<file path="config.mk">
export PLATFORM = ihp-sg13g2
export DESIGN_NAME = enc_sample_ctrl
export DESIGN_NICKNAME = d
export VERILOG_FILES = /design/src/rtl/enc_pkg.sv /design/src/rtl/enc_window_timer.sv /design/src/rtl/enc_sample_ctrl.sv
export SDC_FILE = /design/constraint.sdc
export NUM_CORES = 1
export LEC_CHECK = 0
export BUFFER_PORTS_ARGS = -buffer_cell sg13g2_buf_2
export CAP_MARGIN = 20
export CORE_UTILIZATION = 59
export CTS_CLUSTER_DIAMETER = 120
export DETAILED_ROUTE_END_ITERATION = 16
export PLACE_DENSITY = 0.81
export SETUP_SLACK_MARGIN = 0.05
export SLEW_MARGIN = 20
export SYNTH_ARGS = -nofsm -noshare
export SYNTH_HDL_FRONTEND = slang
export SYNTH_HIERARCHICAL = 1
export SYNTH_SLANG_ARGS = --single-unit
export TNS_END_PERCENT = 10
</file>
<file path="constraint.sdc">
create_clock -name clk -period 2.29 [get_ports clk]
set_clock_uncertainty 0.15 [all_clocks]
set_input_delay 0.687 -clock clk [delete_from_list [all_inputs] [get_ports clk]]
set_output_delay 0.687 -clock clk [all_outputs]
set_load 0.05 [all_outputs]
</file>
<file path="src/rtl/enc_pkg.sv">
// Shared types and defaults for the encoder sample controller.
// Overflow behaviour is selected with ENC_SAMPLE_SAT_EN (saturate if defined, wrap otherwise).
package enc_pkg;

    typedef enum logic [1:0] {
        ST_IDLE  = 2'd0,
        ST_ARM   = 2'd1,
        ST_COUNT = 2'd2
    } enc_state_e;

    localparam int unsigned ENC_WINDOW_DEFAULT = 32'd50000;
    localparam int unsigned ENC_CW_DEFAULT     = 32'd8;

endpackage

</file>
<file path="src/rtl/enc_window_timer.sv">
// Window down-counter: load reloads WINDOW-1, dec counts down, zero flags the last window cycle.
module enc_window_timer
    import enc_pkg::*;
#(
    parameter int unsigned WINDOW = ENC_WINDOW_DEFAULT
) (
    input  logic clk,
    input  logic reset,
    input  logic load,
    input  logic dec,
    output logic zero
);

    localparam int unsigned TW = $clog2(WINDOW);
    localparam logic [TW-1:0] RELOAD = TW'(WINDOW - 32'd1);

    logic [TW-1:0] cnt_q;

    // Timer register: load has priority over decrement.
    always_ff @(posedge clk) begin
        if (reset) begin
            cnt_q <= '0;
        end else if (load) begin
            cnt_q <= RELOAD;
        end else if (dec) begin
            cnt_q <= cnt_q - {{(TW-1){1'b0}}, 1'b1};
        end else begin
            cnt_q <= cnt_q;
        end
    end

    assign zero = (cnt_q == '0);

endmodule

</file>
<file path="src/rtl/enc_sample_ctrl.sv">
// Windowed quadrature step sampler with valid/ready output and sticky overrun.
// Define ENC_SAMPLE_SAT_EN for a saturating accumulator; the default build wraps.
module enc_sample_ctrl
    import enc_pkg::*;
#(
    parameter int unsigned WINDOW = ENC_WINDOW_DEFAULT,
    parameter int unsigned CW     = ENC_CW_DEFAULT
) (
    input  logic                 clk,
    input  logic                 reset,
    input  logic                 run,
    input  logic                 step,
    input  logic                 dir,
    output logic signed [CW-1:0] sample,
    output logic                 valid,
    input  logic                 ready,
    output logic                 overrun,
    input  logic                 clr_ovr,
    output logic                 busy
);

    function automatic logic [CW-1:0] acc_add(input logic [CW-1:0] a, input logic [CW-1:0] b);
`ifdef ENC_SAMPLE_SAT_EN
        logic [CW:0] s;
        s = {a[CW-1], a} + {b[CW-1], b};
        if (s[CW] != s[CW-1]) begin
            acc_add = s[CW] ? {1'b1, {(CW-1){1'b0}}} : {1'b0, {(CW-1){1'b1}}};
        end else begin
            acc_add = s[CW-1:0];
        end
`else
        acc_add = a + b;
`endif
    endfunction

    enc_state_e    state_q, state_d;
    logic [CW-1:0] acc_q, acc_d;
    logic [CW-1:0] sample_q, sample_d;
    logic          valid_q, valid_d;
    logic          overrun_q, overrun_d;
    logic          busy_q, busy_d;
    logic [CW-1:0] step_c_s;
    logic          new_s;
    logic          zero_s;
    logic          tmr_load_s;
    logic          tmr_dec_s;

    assign step_c_s   = step ? (dir ? {{(CW-1){1'b0}}, 1'b1} : {CW{1'b1}}) : {CW{1'b0}};
    assign tmr_load_s = run & ((state_q == ST_ARM) | ((state_q == ST_COUNT) & zero_s));
    assign tmr_dec_s  = run & (state_q == ST_COUNT) & ~zero_s;

    enc_window_timer #(.WINDOW(WINDOW)) u_timer (
        .clk   (clk),
        .reset (reset),
        .load  (tmr_load_s),
        .dec   (tmr_dec_s),
        .zero  (zero_s)
    );

    // Next-state: the timer-zero cycle's step closes the old window; the accumulator restarts at zero.
    always_comb begin
        state_d  = state_q;
        acc_d    = acc_q;
        sample_d = sample_q;
        new_s    = 1'b0;
        case (state_q)
            ST_IDLE: begin
                if (run) begin
                    state_d = ST_ARM;
                end else begin
                    state_d = ST_IDLE;
                end
            end
            ST_ARM: begin
                if (!run) begin
                    state_d = ST_IDLE;
                end else begin
                    state_d = ST_COUNT;
                    acc_d   = step_c_s;
                end
            end
            ST_COUNT: begin
                if (!run) begin
                    state_d = ST_IDLE;
                end else if (zero_s) begin
                    sample_d = acc_add(acc_q, step_c_s);
                    acc_d    = {CW{1'b0}};
                    new_s    = 1'b1;
                end else begin
                    acc_d = acc_add(acc_q, step_c_s);
                end
            end
            default: begin
                state_d = ST_IDLE;
            end
        endcase

        if (new_s) begin
            valid_d = 1'b1;
        end else if (valid_q && ready) begin
            valid_d = 1'b0;
        end else begin
            valid_d = valid_q;
        end

        // A take in the same cycle as a new sample is not an overrun; set beats clear.
        if (new_s && valid_q && !ready) begin
            overrun_d = 1'b1;
        end else if (clr_ovr) begin
            overrun_d = 1'b0;
        end else begin
            overrun_d = overrun_q;
        end

        busy_d = (state_d != ST_IDLE);
    end

    // State and output registers with synchronous reset.
    always_ff @(posedge clk) begin
        if (reset) begin
            state_q   <= ST_IDLE;
            acc_q     <= {CW{1'b0}};
            sample_q  <= {CW{1'b0}};
            valid_q   <= 1'b0;
            overrun_q <= 1'b0;
            busy_q    <= 1'b0;
        end else begin
            state_q   <= state_d;
            acc_q     <= acc_d;
            sample_q  <= sample_d;
            valid_q   <= valid_d;
            overrun_q <= overrun_d;
            busy_q    <= busy_d;
        end
    end

    assign sample  = sample_q;
    assign valid   = valid_q;
    assign overrun = overrun_q;
    assign busy    = busy_q;

endmodule

</file>
==> results of run 1 <==
==> worst min-delay path: cells and delay by family (launching register included) <==
kind | cells | cell delay [ns]
and+or+nand+nor | 1 | 0.04
DFF | 1 | 0.18
AOI/OAI and AO/OA | 1 | 0.05
==> stage by stage <==
step,area [sq um],hold slack (ns),cells
3_5_place_dp,4193,0.1472,293
3_3_place_gp,4193,0.1388,293
2_1_floorplan,4068,0.1308,274
4_1_cts,4340,0.1599,305
6_report,4340,0.1584,305
5_1_grt,4340,0.1903,305
==> cell type report <==
cell class | instances | area, sq um | area share
Multi-Input combinational cell | 178 | 1807 | 0.4164
Tie cell | 37 | 268.5 | 0.06187
Clock inverter | 3 | 16.33 | 0.003763
Inverter | 13 | 70.76 | 0.01630
Sequential cell | 37 | 1813 | 0.4176
Timing Repair Buffer | 28 | 234.1 | 0.05393
Clock buffer | 9 | 130.6 | 0.03010
==> routing by layer <==
| layer | wire length [microns] | track usage | vias up |
|---|---|---|---|
| Metal4 | 482 | 0.001751 | 2 |
| Metal1 | - | - | 967 |
| Metal5 | 12 | 0 | - |
| Metal3 | 2309 | 0.08829 | 86 |
| Metal2 | 3481 | 0.1947 | 791 |
==> logic make-up (layout without fill, tap and decap cells) <==
group           after synthesis  in the layout
mux                           3              3
flops                        37             37
buf+inv                      22             53
simple gates                102            102
xor+xnor                     12             12
other cells                   2             37
compound gates               61             61
==> path summary, 6_finish.rpt <==
path	to	depth (start not counted)
max	u_timer/cnt_q[9]	9
min	sample[4]	2
max reg2reg	u_timer/cnt_q[9]	9
min reg2reg	sample[4]	2
==> state kept, by name, indices dropped and copies added, names as in the netlist <==
register	cells
busy	1
overrun	1
sample	8
valid	1
acc_q	8
u_timer/cnt_q	16
state_q	2
==> cells in the final DEF (no fill, tap or decap) <==
cell type / netlist / final
and4_2: 1 / 1
nand3b_1: 2 / 2
nor2_2: 1 / 1
nor4_1: 4 / 4
a21oi_1: 22 / 22
and2_1: 4 / 4
a221oi_1: 7 / 7
or4_1: 3 / 3
dfrbpq_1: 37 / 37
xnor2_1: 10 / 10
nor2b_1: 4 / 4
nor2_1: 31 / 31
buf_4: 0 / 9
a22oi_1: 4 / 4
buf_2: 3 / 17
nand3_1: 7 / 7
a21o_1: 3 / 3
xor2_1: 2 / 2
buf_1: 5 / 11
and4_1: 2 / 2
or3_1: 1 / 1
o21ai_1: 25 / 25
or2_1: 1 / 1
nor4_2: 2 / 2
nand2b_1: 12 / 12
nor3_1: 8 / 8
nand4_1: 5 / 5
nand2_1: 8 / 8
tiehi: 2 / 37
and3_1: 5 / 5
inv_1: 13 / 16
mux2_1: 3 / 3
nor3_2: 1 / 1
==> report_power, final <==
part	total, mW	switching [mW]	internal (mW)
sequential	0.922	0.0178	0.904
clock	0.301	0.153	0.148
combinational	0.130	0.0793	0.0503
total	1.35	0.250	1.10
==> flow_summary.toml, run 1 <==
[placement]
io_buffers = 17
dp_slack_ns = 0.3265
dp_hpwl_mm = 4.842
place_congestion = 0.4655

[yosys]
yosysTopAreaCell = "dfrbpq_1"
yosysWarningCount = 4
synth.most_common_cell = "dfrbpq_1"
synth_area_per_cell_sq_um = 15.96
synthesis.area_sq_um = 3814
yosysSeqAreaShare = 0.4753
synth_area_leaders = "dfrbpq_1 (48%), o21ai_1 (5.9%), nor2_1 (5.9%)"
synthSimpleGateAreaFrac = 0.2541
synthMuxAreaShare = 0.01427
yosysUniqueCellTypes = 33
synth_comb_area_leader = "simple AND/OR/NAND/NOR gates"
yosys-top-cells-count = "dfrbpq_1 (37), nor2_1 (31), o21ai_1 (25)"
ys.flop_type = "dfrbpq_1"
synth-compound-area-share = 0.1598
synth_cells = 239
ys_ff_latch = 37
yosys.area.top_type_share = 0.4753
synth_xor_area_frac = 0.04567

[clock_tree]
cts_root_buffer = "buf_4"
clk_latency_ns = 0.22
ctsHoldBuffers = 0
cts_setup_buffers = 0
cts_tree = "built"
clockBufferDepth = 2
cts_num_sinks = 37
cts-buffers-inserted = 9
ctsResizeCount = 0
clk_pin_slew_ns = 0.04
htreeDepth = 3

[floorplan]
tap_cells = 0
io_pins = 18
start_util = 0.6331
die_h_microns = 115.4
die_area_sq_um = 13320
die_x_microns = 115.4
core_sq_um = 6024
num_rows = 20

[sta]
slew_headroom = 0.8796
tns_ns = 0
worst_slew_pin_slew_ns = 0.3020
hold_viol_final = 0
setup_slack_ns = 0.4312
period_needed_ns = 1.859
rsz0062_at_grt = "no"
finalCritPeriodShare = 0.8117
finalMaxSlewViolations = 0
clock.fmax_ghz = 0.5380
drv_fanout = 0
setup-violations-final = 0

[hold_path]
worstHoldPathType = "flop to flop"
min_from = "sample[4]"

[global_route]
grt_pass1_wl_mm = 10.24
antenna_found_initial = 0
grt_util_all_layers = 0.06757
overflow = 0
grt_pass1_vias = 1731
grt_max_degree = 9

[setup_path]
critPathLaunch = "u_timer/cnt_q[1]"
required_ns = 2.23
cpMaxStageDelayCell = "dfrbpq_1"
cp.arrival_ns = 1.80
critPathMaxFanout = 6
startpoint_type = "flop"
reg2reg_slack_ns = 0.43
reg2reg_from = "u_timer/cnt_q[1]"
crit_family = "simple AND/OR/NAND/NOR gates"
worst-path-buf-inv = 0
criticalPathCategory = "flop to flop"
end_kind = "flop"
crit_chain = "or4_1 > nor4_1 > nor2b_1 > nand2b_1 > nor2_1 > nand2b_1 > nor4_2 > nand2_1 > a221oi_1"
cpMostUsedCell = "nand2b_1"
worst_path_largest_cell_delay_ns = 0.25

[pwr]
max-vdd-ir-drop_v = 0.001755
power.density_nw_per_um2 = 311.6
leakage_nw = 121.8
power.total_mw = 1.352

[final_layout]
fin_util = 0.7205
layout.nets = 311
antenna_cells = 0
nFillCells = 299
synthToLayoutAreaGrowth_pct = 13.80
layout-drive-gt1-share = 0.1016

[status]
status = "completed"

[run]
max-cap-violations = 0

[routing]
drc = 0
routedWlPerCell_microns = 20.61
drt_iter0_drc = 165
vias = 1846
dr.pass1.iters = 4
wirelength_mm = 6.287
antenna_left = 0
viasPerCell = 6.052
Note: power is estimated with default switching activity, not from simulation.
==> run 2, diff against run 1 <==
ABC_AREA = 1   (was unset)
CORE_UTILIZATION = 53   (was 59)
PLACE_DENSITY = 0.77   (was 0.81)
clock period = 1.5 ns   (was 2.29 ns; I/O delays follow)
==> run 2 against run 1 <==
Net effect: the run now ends with negative setup slack unresolved; combinational power increased by 80%; non-clock buffer count increased by 48; critical endpoint is now u_timer/cnt_q[6]; clock-buffer cell count unchanged; final cell count increased by 17%; wire length increased by 2.5%; clock power increased by 50%.
==> flow_summary.toml, run 2 <==
[global_route]
grt_util_all_layers = 0.06660
overflow = 0
grt_pass1_wl_mm = 10.25
antenna_found_initial = 0
grt_pass1_vias = 1767
grt_max_degree = 9

[sta]
whs_ns = 0.1328
setup_slack_ns = -0.007153
hold_viol_final = 0
rsz0062_at_grt = "yes"
drv_fanout = 0
finalMaxSlewViolations = 0
period_needed_ns = 1.507
setup-violations-final = 2
worst_slew_pin_slew_ns = 0.3047
finalCritPeriodShare = 1.005
clock.fmax_ghz = 0.6635
slew_headroom = 0.8785

[yosys]
yosysTopAreaCell = "dfrbpq_1"
yosysUniqueCellTypes = 29
yosys-top-cells-count = "dfrbpq_1 (37), nand2_1 (34), a21oi_1 (32)"
ys_ff_latch = 37
synth_cells = 239
yosys.area.top_type_share = 0.5033
yosysWarningCount = 4
synth_area_leaders = "dfrbpq_1 (50%), a21oi_1 (8.1%), nand2_1 (6.9%)"
yosysSeqAreaShare = 0.5033
ys.flop_type = "dfrbpq_1"
synth.most_common_cell = "dfrbpq_1"
synthesis.area_sq_um = 3602
synth_area_per_cell_sq_um = 15.07

[clock_tree]
cts_num_sinks = 37
clockBufferDepth = 2
cts_root_buffer = "buf_4"
clk_latency_ns = 0.22
htreeDepth = 3
cts-buffers-inserted = 9
cts_tree = "built"
clk_pin_slew_ns = 0.04

[final_layout]
final_cell_mix = "buf_1 (52), tiehi (37), nand2_1 (33)"
regMostFlops = "u_timer/cnt_q"
antenna_cells = 0
layout-drive-gt1-share = 0.2067
fin_util = 0.7093
final_common_cell = "buf_1"
design_area_sq_um = 4621
largest_reg_flops = 16
synthToLayoutAreaGrowth_pct = 28.31
layout.nets = 364

[floorplan]
start_util = 0.5528
tap_cells = 0
die_h_microns = 117.4
io_pins = 18
die_area_sq_um = 13790
core_sq_um = 6516
die_x_microns = 117.4
num_rows = 21

[placement]
place_congestion = 0.4382
io_buffers = 17
dp_slack_ns = -0.1704
dp_hpwl_mm = 4.927
place_area_sq_um = 4320

[routing]
vias = 1868
antenna_left = 0
drc = 0
wirelength_mm = 6.442
routedWlPerCell_microns = 17.99
drt_iter0_drc = 93
viasPerCell = 5.218
dr.pass1.iters = 4

[setup_path]
startpoint_type = "flop"
critPathLaunch = "u_timer/cnt_q[6]"
critPathMaxFanout = 4
cp.arrival_ns = 1.46
required_ns = 1.45
end_kind = "flop"
reg2reg_from = "u_timer/cnt_q[6]"
criticalPathCategory = "flop to flop"

[pwr]
max-vdd-ir-drop_v = 0.002934
p_comb_frac = 0.112
internal_power_mw = 1.703
seqPwrFrac = 0.672
switching_share = 0.1849
power.total_mw = 2.090
clkPwrFrac = 0.216
power.density_nw_per_um2 = 452.2
p_sw_mw = 0.3864
leakage_nw = 144.6

[hold_path]
min_from = "state_q[1]"
worstHoldPathType = "flop to flop"

[status]
violations = "negative setup slack"
status = "finished, violations left"

[run]
max-cap-violations = 0
==> run 2: critical path, stage by stage, from the launching register on <==
cell      delay (ns)
dfrbpq_2        0.21
nor2_2          0.04
nand3_1         0.06
nor2_1          0.05
and2_2          0.11
nor2_2          0.11
nand3_1         0.13
nor2_2          0.10
nand2_2         0.06
nor2_2          0.09
nand2b_2        0.09
xor2_1          0.13
a21oi_2         0.06
==> run 2: cell type report <==
class / count / area (sq um)
clock buffers: 9 / 130.6
clock inverters: 3 / 16.33
fillers: 303 / 1894
inverters: 36 / 219.5
multi-input cells: 160 / 1555
flip-flops and latches: 37 / 1825
tie cells: 37 / 268.5
repair buffers: 76 / 606.0
==> run 2: final timing paths <==
kind                            slack (ns)                to  depth (start not counted)
worst max register to register      -0.007  u_timer/cnt_q[6]                         12
worst min-delay path                  0.13        state_q[0]                          1
worst max-delay path                -0.007  u_timer/cnt_q[6]                         12
worst min register to register        0.13        state_q[0]                          1
==> run 2: what timing repair did <==
action | CTS | global route
endpoints found under the hold margin | 0 | 0
pin swaps | 7 | 16
setup endpoints to repair | 24 | 33
gates resized for setup | 7 | 16
setup buffers | 4 | 7
hold buffers | 0 | 0
==> run 2: logic make-up (layout without fill, tap and decap cells) <==
| logic type | Yosys count | after routing | synth area share |
|---|---|---|---|
| AO/OA/AOI/OAI | 55 | 55 | 0.1476 |
| XOR/XNOR | 12 | 12 | 0.04836 |
| buffers and inverters | 40 | 124 | 0.07305 |
| flip-flops | 37 | 37 | 0.5033 |
| other | 2 | 37 | 0.004030 |
| AND/OR/NAND/NOR | 93 | 93 | 0.2237 |
==> run 2: per-layer routing <==
metal,track usage,vias up,wire length [microns]
Metal1,-,1006,-
Metal2,0.1774,799,3480
Metal3,0.09910,63,2670
Metal4,0,0,291
Metal5,0,-,0
==> run 2: power by group through the flow <==
| stage | sequential, mW | combinational [mW] | clock, mW |
|---|---|---|---|
| 2_1_floorplan | 1.42 | 0.133 | 0 |
| 3_3_place_gp | 1.42 | 0.206 | 0 |
| 3_5_place_dp | 1.42 | 0.215 | 0 |
| 4_1_cts | 1.40 | 0.221 | 0.465 |
| 5_1_grt | 1.40 | 0.258 | 0.516 |
| 6_report | 1.40 | 0.234 | 0.452 |
==> run 2: through the flow <==
| step | TNS [ns] | instances |
|---|---|---|
| 2_1_floorplan | -0.08529 | 274 |
| 3_3_place_gp | -1.088 | 335 |
| 3_5_place_dp | -1.846 | 335 |
| 4_1_cts | 0 | 351 |
| 5_1_grt | -1.073 | 358 |
| 6_report | -0.01344 | 358 |
==> run 3, diff against run 2 <==
CORE_MARGIN = 25   (was unset)
CORE_UTILIZATION = 59   (was 53)
PLACE_DENSITY = 0.81   (was 0.77)
clock period = 1.4 ns   (was 1.5 ns; I/O delays follow)
==> run 3 against run 2 <==
Net effect: the run still ends with negative setup slack unresolved; final cell count is 11% higher; die area is 19% higher; combinational power is 27% higher; first-iteration DRC count is 84% higher; critical path depth stayed put; worst hold slack better by 0.021 ns; wire length is 29% higher; sequential share of layout area is 3.6 points lower; clock-buffer cell count stayed put; register-to-register slack worse by 0.16 ns; core utilization is 16 points higher.
==> flow_summary.toml, run 3 (synthesized netlist as in run 2, its figures left out) <==
[status]
status = "finished, violations left"
violations = "negative setup slack"

[placement]
io_buffers = 17
place_congestion = 0.4963
dp_hpwl_mm = 4.744

[sta]
worst_slew_pin_slew_ns = 0.2863
rsz0062_at_grt = "yes"
setup-violations-final = 23
finalMaxSlewViolations = 0
finalCritPeriodShare = 1.121
period_needed_ns = 1.570
hold_viol_final = 0
slew_headroom = 0.8858
clock.fmax_ghz = 0.6370
setup_slack_ns = -0.1698
whs_ns = 0.1542
drv_fanout = 0
tns_ns = -1.168

[routing]
vias = 2185
routedWlPerCell_microns = 20.83
wirelength_mm = 8.292
wl_metal3_mm = 3.127
drc = 0
viasPerCell = 5.490
drt_iter0_drc = 171
antenna_left = 0
dr.pass1.iters = 4
dr_wl_metal4_microns = 786
routedLengthmetal2_mm = 4.379

[setup_path]
reg2reg_from = "u_timer/cnt_q[8]"
cpMostUsedCell = "nor2_2"
worst_path_largest_cell_delay_ns = 0.20
cp.arrival_ns = 1.52
crit_chain = "nor2_2 > nand3_1 > nor2_1 > and2_1 > nor2_2 > nand3_1 > nor2_2 > nand2_2 > nor2_2 > nand2b_2 > o21ai_1 > a21oi_1"
criticalPathCategory = "flop to flop"
end_kind = "flop"
required_ns = 1.35
cpMaxStageDelayCell = "dfrbpq_1"
critPathLaunch = "u_timer/cnt_q[8]"
startpoint_type = "flop"
critPathMaxFanout = 4

[global_route]
overflow = 0
grt_pass1_vias = 2051
grt_max_degree = 9
antenna_found_initial = 0
grt_util_all_layers = 0.06845
grt_pass1_wl_mm = 12.38

[pwr]
switching_share = 0.1950
power.density_nw_per_um2 = 452.3
seqPwrFrac = 0.653
internal_power_mw = 1.851
leakage_nw = 90.30
p_sw_mw = 0.4485
p_comb_frac = 0.130
clkPwrFrac = 0.217
max-vdd-ir-drop_v = 0.004753

[floorplan]
io_pins = 18
core_sq_um = 5842
tap_cells = 0
start_util = 0.6165
num_rows = 20
die_x_microns = 128.1
die_h_microns = 128.1
die_area_sq_um = 16420

[final_layout]
ff_latch_area_sq_um = 1825
fin_util = 0.8702
final_common_cell = "buf_1"
regMostFlops = "u_timer/cnt_q"
multi_input_area_sq_um = 1606
layout-drive-gt1-share = 0.2387
largest_reg_flops = 16
nFillCells = 180
layout.nets = 404
antenna_cells = 0
synthToLayoutAreaGrowth_pct = 41.16
final_cell_mix = "buf_1 (86), tiehi (37), dfrbpq_1 (30)"

[clock_tree]
clk_pin_slew_ns = 0.04
cts_root_buffer = "buf_4"
clockBufferDepth = 2
cts_num_sinks = 37
cts-buffers-inserted = 9
clk_latency_ns = 0.22
ctsHoldBuffers = 0
cts_tree = "built"
htreeDepth = 3

[run]
max-cap-violations = 0

[hold_path]
min_from = "sample[0]"
worstHoldPathType = "flop to flop"
run 3: routing by layer:
metal | part of all wire | global-route usage | vias up
Metal5 | 0 | 0 | -
Metal3 | 0.38 | 0.09262 | 107
Metal2 | 0.53 | 0.1882 | 991
Metal4 | 0.095 | 0.005213 | 0
Metal1 | - | - | 1087
run 3: worst max-delay path, delay by kind of cell, from the launching register on:
| family | cells | cell delay (ns) |
|---|---|---|
| flops | 1 | 0.20 |
| simple gates | 10 | 0.87 |
| compound gates | 2 | 0.23 |
run 3: area by class of cell:
| cell class | count | area share |
|---|---|---|
| clock buffer | 9 | 0.02570 |
| clock inverter | 3 | 0.003212 |
| inverter | 36 | 0.04640 |
| multi-input combinational | 160 | 0.3158 |
| sequential | 37 | 0.3590 |
| tie | 37 | 0.05282 |
| timing repair buffer | 116 | 0.1970 |
run 3: repair_timing:
action                                 CTS  global route
endpoints found under the hold margin    0             0
pin swaps                               30            28
setup buffers                           19            26
setup endpoints to repair               33            34
gates cloned                             0             0
gates resized for setup                 20            22
run 3: through the flow:
| stage | std cells | cell area (sq um) | setup slack [ns] | power, mW |
|---|---|---|---|---|
| 6_report | 398 | 5084 | -0.1698 | 2.299 |
| 5_1_grt | 398 | 5084 | -0.3513 | 2.383 |
| 4_1_cts | 380 | 4866 | -0.07158 | 2.260 |
| 3_5_place_dp | 349 | 4462 | -0.2236 | 1.758 |
| 3_3_place_gp | 349 | 4462 | -0.1661 | 1.750 |
| 2_1_floorplan | 274 | 3863 | -0.09713 | 1.664 |
run 3: path summary, 6_finish.rpt:
path                                         end  slack (ns)  cells past startpoint
worst min-delay path                   sample[0]        0.15                      2
worst max register to register  u_timer/cnt_q[7]       -0.17                     12
worst max-delay path            u_timer/cnt_q[7]       -0.17                     12
worst min register to register         sample[0]        0.15                      2
run 3: power groups by stage:
stage               combinational [mW]  sequential, mW  clock [mW]
detailed placement               0.243            1.51           0
CTS                              0.265            1.50       0.496
floorplan                        0.143            1.52           0
global placement                 0.236            1.51           0
finish                           0.298            1.50       0.500
global route                     0.331            1.50       0.550
